## config.mk

```make
export PLATFORM = asap7
export DESIGN_NAME = fetch_unit_flat
export DESIGN_NICKNAME = d
export VERILOG_FILES = /design/src/rtl/hack_pkg.sv /design/src/rtl/fetch_unit_if.sv /design/src/rtl/fetch_unit_fifo.sv /design/src/rtl/fetch_unit.sv /design/src/flat_wrapper.sv
export SDC_FILE = /design/constraint.sdc
export NUM_CORES = 1
export LEC_CHECK = 0
export BUFFER_PORTS_ARGS = -buffer_cell BUFx2_ASAP7_75t_R
export CORE_UTILIZATION = 60
export CORNER = BC
export CTS_CLUSTER_SIZE = 30
export DETAILED_ROUTE_END_ITERATION = 10
export PLACE_DENSITY = 0.86
export SYNTH_ARGS = -nofsm -noshare
export SYNTH_HDL_FRONTEND = slang
export SYNTH_SLANG_ARGS = --single-unit
export TNS_END_PERCENT = 10
```

## constraint.sdc

```tcl
# times in ps, capacitances in fF
create_clock -name clk -period 287 [get_ports clk]
set_input_delay 28.7 -clock clk [delete_from_list [all_inputs] [get_ports clk]]
set_output_delay 28.7 -clock clk [all_outputs]
set_load 0.5 [all_outputs]
```

## src/rtl/hack_pkg.sv

```systemverilog
// hack_pkg: shared widths, ROM timing and the fetch queue entry layout
package hack_pkg;
    localparam int WORD_W      = 16;
    localparam int ADDR_W      = 15;
    localparam int ROM_LATENCY = 1;
    typedef struct packed {
        logic [WORD_W-1:0] pc;
        logic [WORD_W-1:0] instr;
    } fetch_entry_t;
endpackage

```

## src/rtl/fetch_unit_if.sv

```systemverilog
// fetch_unit_if: PC, ROM and decode-side signals of the fetch stage
interface fetch_unit_if;
    import hack_pkg::*;
    logic [WORD_W-1:0] pc;
    logic              pc_inc;
    logic              flush;
    logic              rom_en;
    logic [ADDR_W-1:0] rom_addr;
    logic [WORD_W-1:0] rom_data;
    logic              out_valid;
    logic              out_ready;
    logic [WORD_W-1:0] out_instr;
    logic [WORD_W-1:0] out_pc;
    modport master (
        input  pc, flush, rom_data, out_ready,
        output pc_inc, rom_en, rom_addr, out_valid, out_instr, out_pc
    );
    modport slave (
        output pc, flush, rom_data, out_ready,
        input  pc_inc, rom_en, rom_addr, out_valid, out_instr, out_pc
    );
endinterface

```

## src/rtl/fetch_unit_fifo.sv

```systemverilog
// fetch_fifo: shift-register queue whose slot 0 is the registered head; head holds its value when drained
module fetch_fifo #(
    parameter int DEPTH = 2,
    parameter int W     = 32,
    localparam int CW   = $clog2(DEPTH) + 1
) (
    input  logic          clk,
    input  logic          reset,
    input  logic          push_i,
    input  logic          pop_i,
    input  logic          clear_i,
    input  logic [W-1:0]  data_i,
    output logic [W-1:0]  head_o,
    output logic [CW-1:0] count_o
);
    logic [W-1:0]  mem_q [DEPTH];
    logic [W-1:0]  mem_d [DEPTH];
    logic [CW-1:0] count_q, count_d, idx;
    // shift live entries toward the head on pop, then drop the new entry behind them
    always_comb begin
        mem_d = mem_q;
        for (int i = 0; i < DEPTH - 1; i++)
            if (pop_i && CW'(i + 1) < count_q) mem_d[i] = mem_q[i + 1];
        idx = count_q - CW'(pop_i);
        if (push_i && idx < CW'(DEPTH)) mem_d[idx[CW-2:0]] = data_i;
        count_d = clear_i ? '0 : count_q + CW'(push_i) - CW'(pop_i);
    end
    // storage and occupancy registers
    always_ff @(posedge clk) begin
        if (reset) begin
            count_q <= '0;
            for (int i = 0; i < DEPTH; i++) mem_q[i] <= '0;
        end else begin
            count_q <= count_d;
            mem_q   <= mem_d;
        end
    end
    assign head_o  = mem_q[0];
    assign count_o = count_q;
endmodule

```

## src/rtl/fetch_unit.sv

```systemverilog
// fetch_unit: issues ROM reads on queue credit and delivers {pc, instr}; FETCH_PERF_EN adds perf counters
module fetch_unit
    import hack_pkg::*;
#(
    parameter int DEPTH = 2
) (
    input  logic         clk,
    input  logic         reset,
    fetch_unit_if.master bus
`ifdef FETCH_PERF_EN
    ,
    output logic [15:0]  perf_fetch,
    output logic [15:0]  perf_stall
`endif
);
    localparam int CW = $clog2(DEPTH) + 1;
    logic [CW-1:0]     count;
    fetch_entry_t      head, entry;
    logic              inflight_q, inflight_d;
    logic [WORD_W-1:0] tag_q, tag_d;
    logic              valid, pop, push, issue;
    // credit check counts queued plus in-flight entries, freeing the slot a same-cycle pop releases
    always_comb begin
        valid      = ~reset & ~bus.flush & (count != '0);
        pop        = valid & bus.out_ready;
        push       = ~reset & ~bus.flush & inflight_q;
        issue      = ~reset & ~bus.flush & (count + CW'(inflight_q) < CW'(DEPTH) + CW'(pop));
        inflight_d = issue;
        tag_d      = issue ? bus.pc : tag_q;
        entry      = '{pc: tag_q, instr: bus.rom_data};
    end
    // in-flight flag and the PC tag of the outstanding ROM read
    always_ff @(posedge clk) begin
        if (reset) begin
            inflight_q <= 1'b0;
            tag_q      <= '0;
        end else begin
            inflight_q <= inflight_d;
            tag_q      <= tag_d;
        end
    end
    fetch_fifo #(.DEPTH(DEPTH), .W($bits(fetch_entry_t))) u_fifo (
        .clk     (clk),
        .reset   (reset),
        .push_i  (push),
        .pop_i   (pop),
        .clear_i (bus.flush),
        .data_i  (entry),
        .head_o  (head),
        .count_o (count)
    );
    assign bus.pc_inc    = issue;
    assign bus.rom_en    = issue;
    assign bus.rom_addr  = bus.pc[ADDR_W-1:0];
    assign bus.out_valid = valid;
    assign bus.out_instr = head.instr;
    assign bus.out_pc    = head.pc;
`ifdef FETCH_PERF_EN
    logic [15:0] perf_fetch_q, perf_fetch_d, perf_stall_q, perf_stall_d;
    // saturating delivery and starvation counters
    always_comb begin
        perf_fetch_d = (pop && perf_fetch_q != 16'hFFFF) ? perf_fetch_q + 16'd1 : perf_fetch_q;
        perf_stall_d = (bus.out_ready && !valid && perf_stall_q != 16'hFFFF) ? perf_stall_q + 16'd1 : perf_stall_q;
    end
    // counters clear on reset only
    always_ff @(posedge clk) begin
        if (reset) begin
            perf_fetch_q <= '0;
            perf_stall_q <= '0;
        end else begin
            perf_fetch_q <= perf_fetch_d;
            perf_stall_q <= perf_stall_d;
        end
    end
    assign perf_fetch = perf_fetch_q;
    assign perf_stall = perf_stall_q;
`endif
endmodule

```

## src/flat_wrapper.sv

```systemverilog
// flat-port wrapper written by rule: the top's interface ports become plain ports
module fetch_unit_flat import hack_pkg::*;
#(
    parameter int DEPTH = 2
)
  (clk, reset, bus_pc, bus_flush, bus_rom_data, bus_out_ready, bus_pc_inc, bus_rom_en, bus_rom_addr, bus_out_valid, bus_out_instr, bus_out_pc);
  fetch_unit_if bus_i ();
  input  logic clk;
  input  logic reset;
  input wire logic [$bits(bus_i.pc)-1:0] bus_pc;
  input wire logic [$bits(bus_i.flush)-1:0] bus_flush;
  input wire logic [$bits(bus_i.rom_data)-1:0] bus_rom_data;
  input wire logic [$bits(bus_i.out_ready)-1:0] bus_out_ready;
  output wire logic [$bits(bus_i.pc_inc)-1:0] bus_pc_inc;
  output wire logic [$bits(bus_i.rom_en)-1:0] bus_rom_en;
  output wire logic [$bits(bus_i.rom_addr)-1:0] bus_rom_addr;
  output wire logic [$bits(bus_i.out_valid)-1:0] bus_out_valid;
  output wire logic [$bits(bus_i.out_instr)-1:0] bus_out_instr;
  output wire logic [$bits(bus_i.out_pc)-1:0] bus_out_pc;
  assign bus_i.pc = bus_pc;
  assign bus_i.flush = bus_flush;
  assign bus_i.rom_data = bus_rom_data;
  assign bus_i.out_ready = bus_out_ready;
  assign bus_pc_inc = bus_i.pc_inc;
  assign bus_rom_en = bus_i.rom_en;
  assign bus_rom_addr = bus_i.rom_addr;
  assign bus_out_valid = bus_i.out_valid;
  assign bus_out_instr = bus_i.out_instr;
  assign bus_out_pc = bus_i.out_pc;
  fetch_unit #(.DEPTH(DEPTH)) u_core (.clk(clk), .reset(reset), .bus(bus_i));
endmodule
```

* Word-level counts from Yosys, hierarchy flattened
Cells that the tools add are included.
Widths: inputs -> output; s select.
** Cells by class
- Add/sub/neg operators :: 5
- $lt $le $gt $ge :: 5
- Multiplexer cells :: 5
- Bitwise logic cells :: 8
- Reductions and logical operators :: 5
** Operator list (count)
- $bwmux 64 :: 1
- $mux 32 :: 2
- $mux 64 :: 1
- $demux 32 s1 :: 1
- $and 1x1->1 :: 5
- $add 2x1->2 :: 2
- $sub 2x1->2 :: 2
- $logic_and 1x1->1 :: 3
- $add 2x1->2 const A :: 1
- $ge 2x2->1 const B :: 1
- $lt 1x2->1 const A :: 1
- $lt 2x1->1 const B :: 1
- $lt 2x2->1 :: 1
- $lt 2x2->1 const B :: 1
- $not 1->1 :: 2
- $not 1->2 :: 1
- $reduce_bool 2->1 :: 1
- $reduce_or 2->1 :: 1
** Word-level totals
- Register bits after elaboration :: 83
- Input bits :: 36
- Output and inout port bits :: 50
- Logic and storage cells :: 33

* Longest topological paths before layout
Gate-level depths: netlist of run 1.
- Depth after elaboration :: 12
- Depth in mapped cells :: 7
- Gate-level depth less buffers :: 4

* Hierarchy
From an unflattened synthesis of run 1, not the netlist that was laid out.
** Unflattened totals
- Cell total of the unflattened synthesis :: 528
- Area, all modules :: 68.993 um^2
** Modules (own cells, without submodules)
- fetch_fifo :: instances 1, cells each 411, area each 53.173 um^2, sequential area each 19.246 um^2
- fetch_unit :: instances 1, cells each 117, area each 15.819 um^2, sequential area each 4.957 um^2

* Least setup slack after synthesis of run 1
Ideal clock, no wire load.
- Path type :: register to output
- From :: register u_core.u_fifo.count_q[0] (netlist: u_core.u_fifo.count_o[0])
- To :: output port bus_rom_en
- Arrival :: 156.9 ps
- Required time :: 258.3 ps
- Setup slack :: 101.4 ps
- Cell stages (with the launch flop) :: 8
- Buffers on the path :: 3
- Path through :: DFFHQNx1 BUFx6f AND3x1 OR3x2 NAND2x2 BUFx4f INVx1 BUFx2
** On the way
- Longest elaborated chain between the ends :: 6
- Elaborated cells between the ends (all ways) :: 7
- Those cells by class :: add/sub: 2; order compare: 1; bitwise: 3; reduce/logical: 1
** RTL lines
- start: declaration :: RTL line fetch_unit_fifo.sv:18 : logic [CW-1:0] count_q, count_d, idx;
- start signal: assignment :: RTL line fetch_unit_fifo.sv:34 : count_q <= count_d;
- $reduce_bool 2->1 :: RTL line fetch_unit.sv:24 : valid = ~reset & ~bus.flush & (count != '0);
- $and 1x1->1 :: RTL line fetch_unit.sv:24
- $and 1x1->1 :: RTL line fetch_unit.sv:25 : pop = valid & bus.out_ready;
- $add 2x1->2 :: RTL line fetch_unit.sv:27 : issue = ~reset & ~bus.flush & (count + CW'(inflight_q) < CW'(DEPTH) + CW'(pop));
- $lt 2x2->1 (*) :: RTL line fetch_unit.sv:27
- $and 1x1->1 (*) :: RTL line fetch_unit.sv:27
- end: declaration :: RTL line flat_wrapper.sv:15 : output wire logic [$bits(bus_i.rom_en)-1:0] bus_rom_en;
Every way passes the cells marked *; elsewhere a longest branch is shown, timed or not.

* Worst setup path after layout of run 1
- From :: register u_core.u_fifo.count_q[0] (netlist: u_core.u_fifo.count_o[0])
- To :: output port bus_pc_inc
** On the way
- Longest elaborated chain between the ends :: 6
- Elaborated cells between the ends (all ways) :: 7
- Those cells by class :: add/sub: 2; order compare: 1; bitwise: 3; reduce/logical: 1
** RTL lines
- $reduce_bool 2->1 :: RTL line fetch_unit.sv:24
- $and 1x1->1 :: RTL line fetch_unit.sv:24
- $and 1x1->1 :: RTL line fetch_unit.sv:25
- $add 2x1->2 :: RTL line fetch_unit.sv:27
- $lt 2x2->1 (*) :: RTL line fetch_unit.sv:27
- $and 1x1->1 (*) :: RTL line fetch_unit.sv:27
- end: declaration :: RTL line flat_wrapper.sv:14 : output wire logic [$bits(bus_i.pc_inc)-1:0] bus_pc_inc;
Marked as above.

==> run metrics, run 1 <==
I/O Pins 86; largest area contributor in the netlist DFFHQNx1; share of cells above drive strength 1 34.9%; TritonCTS clock tree built; Seq cells post-synth 83; Hold Crit Depth 3; worst skew pair latency 48 ps; CP arrival 221 ps; setup TNS 0 ps; RSZ-0062 raised after global routing no; WL final 1090 um; top_reg_cell synth DFFHQNx1; Critical Path, Cell by Cell OR2x6 -> OA31x2 -> NAND2x2 -> INVx1 -> BUFx2; CTS root buffer BUFx2; Min-Delay Path Class in2reg; Switch Pwr 0.207 mW; H-Tree Depth 3; Power Density 13000 mW/mm^2; pin count of the biggest net entering global routing 50; max_slew headroom 48.5%; CTS Buf Count 9; Post-synth top cells 83 x DFFHQNx1, 66 x BUFx2, 64 x NAND2x1; Peak Freq 4.00 GHz; synthesized area per cell 0.127 um^2; Seq/Total Area, Yosys 40.3%; # clock sinks 83; Longest Clk Path Bufs 2; cell internal pwr 0.643 mW; DRC Markers 0; Worst Tran Pin Value 165 ps; Starting DRT DRC Count 135; status complete, no violations; delay of the slowest critical-path stage 61 ps; Worst Hold End u_core.tag_q[4]; synthesis-to-finish area growth 9.19%; synthesis warning total 1; routed wire length per instance 1.82 um; GR Overflow Total 0; pins over their slew limit 0; Pleak 41.0 nW; Seq pwr share 54.1%; R2R Setup Slk 49 ps; Yosys cell types 27; Clock transition at path regs 32 ps; ranking of synthesized cells by area DFFHQNx1 40%, NAND2x1 9.3%, BUFx2 8.0%; width of the die 12.0 um; Fin Clk Skew 4.41 ps; Post-Syn Area 60.0 um^2; number of global-route vias before repair 3803; Clock Power Share 36.5%; Design Area, Final 65.5 um^2; post-synthesis instance total 472; global placement routability congestion 0.517; diodes inserted 0; final hold viol count 0; Die Y 12.0 um; vias per cell 6.90; antenna viol nets, final 0; multi-input logic area 25.7 um^2; Crit-path slowest cell DFFHQNx1; first-pass GRT wire length 1770 um; # fillers 480; FF-to-FF End u_core.u_fifo.mem_q[26]; post-layout net count 555; Post-DP Area 61.3 um^2; syn nets 508; switch share 24.4%; Crit Path Max Fanout 17; maxcap violations 0; maximum vdd drop 4.63 mV; Starting Density 62.1%; worst reg-to-reg path cell count 5; Setup violations, final 0; Comb power frac 9.3%; # port buffers 85; die area 144 um^2; worst r2r src u_core.u_fifo.count_o[0]; min-delay src bus_pc[4]; Final Cycle Share 87.0%; DPL Wire Length 726 um; ys async rst share 0%; critical path class reg2out; CP endpoint kind output port; top-count cell post-synth DFFHQNx1; core area 96.6 um^2; Tot Pwr 0.850 mW; Rows 36; gr usage total 9.08%; drt first pass iters 4; Critical Path Start Type register; Crit path required time 258 ps; Reg area 24.2 um^2; area share of the largest cell type after synthesis 40.3%; via count 4113; Period minus WS final 250 ps
==> what timing repair did <==
action                                 in CTS  in global routing
setup buffers                               0                  2
hold buffers                               19                 10
setup endpoints to repair                   0                  2
endpoints found under the hold margin      19                 10
gates resized for setup                     0                  0
==> how the worst max path moves through the flow <==
stage | from | endpoint | slack (ps) | depth (start not counted)
global route | u_core.u_fifo.count_o[0] | bus_pc_inc | 28 | 5
detailed placement | u_core.u_fifo.count_o[0] | u_core.u_fifo.mem_q[22] | 56 | 5
CTS | u_core.u_fifo.count_o[0] | bus_pc_inc | 13 | 5
floorplan | u_core.u_fifo.count_o[0] | bus_rom_en | 101 | 7
finish | u_core.u_fifo.count_o[0] | bus_pc_inc | 37 | 5
global placement | reset | u_core.u_fifo.head_o[30] | 59 | 4
==> placed cells by master (no fill, tap or decap), drive strengths merged <==
| master | n |
|---|---|
| AND2 | 2 |
| DFFHQN | 83 |
| NOR2 | 35 |
| AOI211 | 17 |
| AND3 | 19 |
| OAI21 | 2 |
| OA31 | 1 |
| OA211 | 33 |
| AND4 | 1 |
| OR3 | 4 |
| INV | 57 |
| AO32 | 32 |
| BUF | 136 |
| NAND2 | 65 |
| AOI21 | 3 |
| AO21 | 31 |
| OA21 | 1 |
| OR2 | 2 |
==> critical path: cells and delay by family, from the launching register on <==
| family | cells | cell delay [ps] |
|---|---|---|
| AOI/OAI and AO/OA | 1 | 34 |
| buffers and inverters | 2 | 24 |
| DFF | 1 | 61 |
| and+or+nand+nor | 2 | 50 |
==> layout make-up <==
type                            instances  share of cell area, %
Multi-Input combinational cell        248                   39.3
Sequential cell                        83                   36.9
Timing Repair Buffer                  123                   14.0
Inverter                               54                   3.61
Tap cell                               72                   3.20
Clock buffer                           13                   2.56
Clock inverter                          3                  0.423
==> per-stage QoR <==
stage	setup WS [ps]	std cells	hold WS [ps]	utilization (%)
6_report	37.3	596	1.32	67.8
4_1_cts	12.8	584	0.0472	66.9
5_1_grt	28.3	596	0.248	67.8
3_3_place_gp	59.1	549	41.6	63.4
2_1_floorplan	101	472	31.3	-
3_5_place_dp	56.4	549	41.7	63.4
==> kinds of logic after synthesis <==
group	count (synthesis)	synth area share, %
AOI/OAI and AO/OA	120	23.6
buffers and inverters	141	16.8
DFF	83	40.3
and+or+nand+nor	128	19.3
==> power groups by stage <==
stage                     sequential [mW]  clock (mW)  combinational (mW)
after floorplan                     0.475           0              0.0593
after global placement              0.477           0              0.0688
after detailed placement            0.477           0              0.0697
after CTS                           0.460       0.311              0.0757
after global routing                0.461       0.322              0.0833
final                               0.460       0.311              0.0794
==> state kept, by name, summed over array words and instances (netlist names) <==
| name | cells |
|---|---|
| u_core.u_fifo.head_o | 32 |
| u_core.u_fifo.mem_q | 32 |
| u_core.tag_q | 16 |
| u_core.u_fifo.count_o | 2 |
| u_core.inflight_q | 1 |
==> per-layer routing <==
layer / GRT usage, % / wire (um)
M6: 0 / 0
M7: 0 / 0
M3: 17.5 / 516
M2: 21.3 / 401
M5: 3.11 / 49
M4: 2.53 / 117
Power figures use the tool's default switching activity.
==> run 2, diff against run 1 <==
MAX_ROUTING_LAYER = M5   (was not set)
PLACE_DENSITY = not set   (was 0.86)
PLACE_DENSITY_LB_ADDON = 0.3   (was not set)
==> run metrics, run 2 (synthesis gave the netlist of run 1 again) <==
CTS Buf Count 9; number of global-route vias before repair 3883; cell internal pwr 0.599 mW; status complete, no violations; die area 144 um^2; H-Tree Depth 3; # clock sinks 83; Final Cycle Share 96.4%; setup TNS 0 ps; Clock Power Share 33.2%; Crit path required time 258 ps; pin count of the biggest net entering global routing 50; Comb power frac 9.8%; Seq pwr share 57.0%; final hold viol count 0; most common cell after layout, fill and taps aside BUFx2; Pleak 40.4 nW; switch share 25.8%; Clock transition at path regs 33 ps; width of the die 12.0 um; share of cells above drive strength 1 35.1%; CP endpoint kind output port; Critical Path Start Type register; I/O Pins 86; routed wire length per instance 1.84 um; RSZ-0062 raised after global routing no; GR Overflow Total 0; antenna viol nets, final 0; Peak Freq 3.61 GHz; diodes inserted 0; worst skew pair latency 48 ps; Crit-path slowest cell DFFHQNx1; Tot Pwr 0.807 mW; gr usage total 12.0%; TritonCTS clock tree built; Period minus WS final 277 ps; CTS root buffer BUFx2; synthesis-to-finish area growth 8.55%; via count 4118; Setup violations, final 0; Die Y 12.0 um; Power Density 12400 mW/mm^2; Longest Clk Path Bufs 2; maxcap violations 0; Rows 36; Post-DP Area 61.2 um^2; Worst Tran Pin Value 157 ps; Starting DRT DRC Count 154; Critical Path, Cell by Cell OR2x6 -> OA31x2 -> NAND2x2 -> INVx1 -> BUFx2; DPL Wire Length 689 um; Starting Density 62.1%; CP arrival 248 ps; first-pass GRT wire length 1790 um; pins over their slew limit 0; core area 96.6 um^2; DRC Markers 0; vias per cell 6.91; setup ws final 10.2 ps; maximum vdd drop 5.17 mV; max_slew headroom 51.1%; WL final 1100 um; # port buffers 85; Hold WS 2.21 ps; Design Area, Final 65.1 um^2; Fin Clk Skew 4.51 ps; Switch Pwr 0.208 mW; leading cell types in the layout, fill and taps excluded 126 x BUFx2, 82 x DFFHQNx1, 64 x NAND2x1; drt first pass iters 4; delay of the slowest critical-path stage 62 ps; Min-Delay Path Class in2reg; global placement routability congestion 0.545; Setup Slack @ Placement 54.5 ps; Crit Path Max Fanout 18; post-layout net count 555; critical path class reg2out
run 2: cell types whose count changed in the layout (fill, tap and decap cells not counted):
cell / previous run / this run
BUFx2: 123 / 126
BUFx24: 1 / 0
BUFx3: 8 / 5
DFFHQNx1: 83 / 82
DFFHQNx2: 0 / 1
INVx3: 1 / 2
INVx5: 2 / 1
INVx6: 0 / 1
run 2: through the flow:
| step | utilization (%) | std cells |
|---|---|---|
| finish | 67.4 | 596 |
| global route | 67.4 | 596 |
| CTS | 66.7 | 587 |
| detailed placement | 63.3 | 548 |
| global placement | 63.3 | 548 |
| floorplan | - | 472 |
run 2: power by group through the flow:
stage	Combinational (mW)	Sequential (mW)	Clock, mW
after CTS	0.0767	0.460	0.268
final	0.0793	0.460	0.268
after detailed placement	0.0696	0.477	0
after global placement	0.0691	0.477	0
after floorplan	0.0593	0.475	0
after global routing	0.0832	0.461	0.282
run 2: layout make-up:
cell class,instances,area (um^2)
clock buffer,12,1.24
clock inverter,4,0.365
inverter,54,2.36
fill,535,31.4
sequential,83,24.2
timing repair buffer,123,9.11
tap,72,2.10
multi-input combinational,248,25.7
run 2: routing by layer:
layer / global-route usage (%) / vias to the layer above / wire, um
M5: 2.69 / 0 / 43
M7: - / - / 0
M6: - / 0 / 0
M3: 17.8 / 263 / 522
M4: 2.47 / 51 / 85
M1: - / 1632 / -
M2: 22.2 / 2172 / 448
run 2: path summary, 6_finish.rpt:
kind	startpoint	end	slack, ps	depth (start not counted)
setup / recovery	u_core.u_fifo.count_o[0]	bus_pc_inc	10	5
hold / removal	bus_rom_data[13]	u_core.u_fifo.head_o[13]	2	3
setup reg to reg	u_core.u_fifo.count_o[0]	u_core.u_fifo.mem_q[26]	48	5
hold reg to reg	u_core.u_fifo.mem_q[29]	u_core.u_fifo.mem_q[29]	43	1
run 2: critical path: cells and delay by family, from the launching register on:
kind / cells / cell delay [ps]
simple gates: 2 / 69
buf+inv: 2 / 30
compound gates: 1 / 34
flops: 1 / 62
run 2: repair_timing:
item / 4_1_cts / 5_1_grt
endpoints found under the hold margin: 23 / 9
hold buffers: 23 / 9
resized for setup: 0 / 1
setup buffers: 0 / 0
endpoints found under the setup margin: 0 / 1
==> run 3, diff against run 2 <==
CORE_UTILIZATION = 55   (was 60)
PLACE_DENSITY = 0.76   (was not set)
PLACE_DENSITY_LB_ADDON = not set   (was 0.3)
==> run metrics, run 3 (synthesis gave the netlist of run 1 again) <==
Design Area, Final 66.1 um^2; min-delay src reset; Period minus WS final 259 ps; Clock transition at path regs 29 ps; width of the die 12.4 um; Min-Delay Path Class in2reg; CP arrival 230 ps; antenna viol nets, final 0; core area 106 um^2; pin count of the biggest net entering global routing 50; pins over their slew limit 0; Critical Path Start Type register; Pleak 41.3 nW; crit path from u_core.u_fifo.count_o[0]; synthesis-to-finish area growth 10.2%; WL final 1090 um; via count 4125; first-pass GRT wire length 1780 um; switch share 23.2%; Starting Density 56.4%; Switch Pwr 0.202 mW; critical path class reg2out; CTS Buf Count 9; DPL Wire Length 701 um; drt first pass iters 4; WL M3 523 um; number of global-route vias before repair 4044; post-layout net count 560; RSZ-0062 raised after global routing no; vias per cell 6.83; Clock Power Share 37.9%; Peak Freq 3.87 GHz; Starting DRT DRC Count 216; setup TNS 0 ps; I/O Pins 86; Crit path required time 258 ps; worst skew pair latency 48 ps; Longest Clk Path Bufs 2; CTS root buffer BUFx2; DRT M2 WL 406 um; H-Tree Depth 3; Rows 38; die area 155 um^2; # port buffers 85; Power Density 13200 mW/mm^2; Seq pwr share 52.8%; Die Y 12.4 um; diodes inserted 0; worst r2r src u_core.u_fifo.count_o[0]; # clock sinks 83; DRC Markers 0; M4 WL 100 um; Hold WS 3.05 ps; Final Cycle Share 90.1%; global placement routability congestion 0.558; CP endpoint kind output port; Post-DP Area 61.2 um^2; gr usage total 11.5%; Setup violations, final 0; maximum vdd drop 4.31 mV; GR Overflow Total 0; status complete, no violations; Comb power frac 9.3%; final hold viol count 0; Fin Clk Skew 4.44 ps; maxcap violations 0; share of cells above drive strength 1 35.6%; routed wire length per instance 1.81 um; cell internal pwr 0.669 mW; Worst Tran Pin Value 185 ps; most common cell after layout, fill and taps aside BUFx2; max_slew headroom 42.3%; leading cell types in the layout, fill and taps excluded 129 x BUFx2, 82 x DFFHQNx1, 64 x NAND2x1; TritonCTS clock tree built; Crit Path Max Fanout 17
==> run 3: cell types whose count changed in the layout (fill, tap and decap cells not counted) <==
cell / delta
INVx5: -1
BUFx3: +2
INVx6: -1
BUFx24: +2
INVx3: -1
BUFx4f: +1
BUFx12: -1
BUFx2: +3
==> run 3: worst paths after layout <==
| path | end | slack, ps | depth (start not counted) |
|---|---|---|---|
| worst min-delay path | u_core.u_fifo.count_o[0] | 3 | 3 |
| worst max-delay path | bus_rom_en | 28 | 5 |
| worst max register to register | u_core.u_fifo.mem_q[24] | 50 | 5 |
| worst min register to register | u_core.u_fifo.mem_q[20] | 43 | 1 |
==> run 3: area by class of cell <==
type,count,area (um^2)
multi-input combinational,248,25.7
inverter,54,2.36
tap,76,2.22
fill,562,40.3
clock inverter,1,0.0729
timing repair buffer,128,9.51
clock buffer,14,2.00
sequential,83,24.2
==> run 3: repair_timing <==
action | 4_1_cts | 5_1_grt
endpoints found under the setup margin | 0 | 2
setup buffers | 0 | 3
resized for setup | 0 | 1
endpoints found under the hold margin | 26 | 9
hold buffers | 26 | 9
==> run 3: critical path: stages (launching register included) <==
cell and delay [ps]:
DFFHQNx1 62, OR2x6 30, OA31x2 33, NAND2x2 27, INVx1 11, BUFx2 15
==> run 3: metrics by stage <==
stage	power [mW]	instances	setup slack, ps	util (%)
after floorplan	0.534	472	101	-
after global placement	0.546	551	60.3	57.5
after detailed placement	0.547	551	57.1	57.5
after CTS	0.869	592	9.90	61.3
after global routing	0.891	604	17.8	62.1
final	0.871	604	28.4	62.1
==> run 3: power groups by stage <==
| stage | sequential [mW] | clock (mW) | combinational [mW] |
|---|---|---|---|
| finish | 0.460 | 0.330 | 0.0815 |
| global route | 0.461 | 0.344 | 0.0857 |
| CTS | 0.460 | 0.332 | 0.0778 |
| detailed placement | 0.477 | 0 | 0.0699 |
| global placement | 0.477 | 0 | 0.0691 |
| floorplan | 0.475 | 0 | 0.0593 |
==> run 3: layer usage <==
layer	vias to the layer above	track usage, %	part of all wire (%)
M1	1641	-	-
M2	2188	19.9	37
M3	240	17.1	48
M4	56	2.37	9.2
M5	0	3.92	5.5
M6	0	-	0
M7	-	-	0
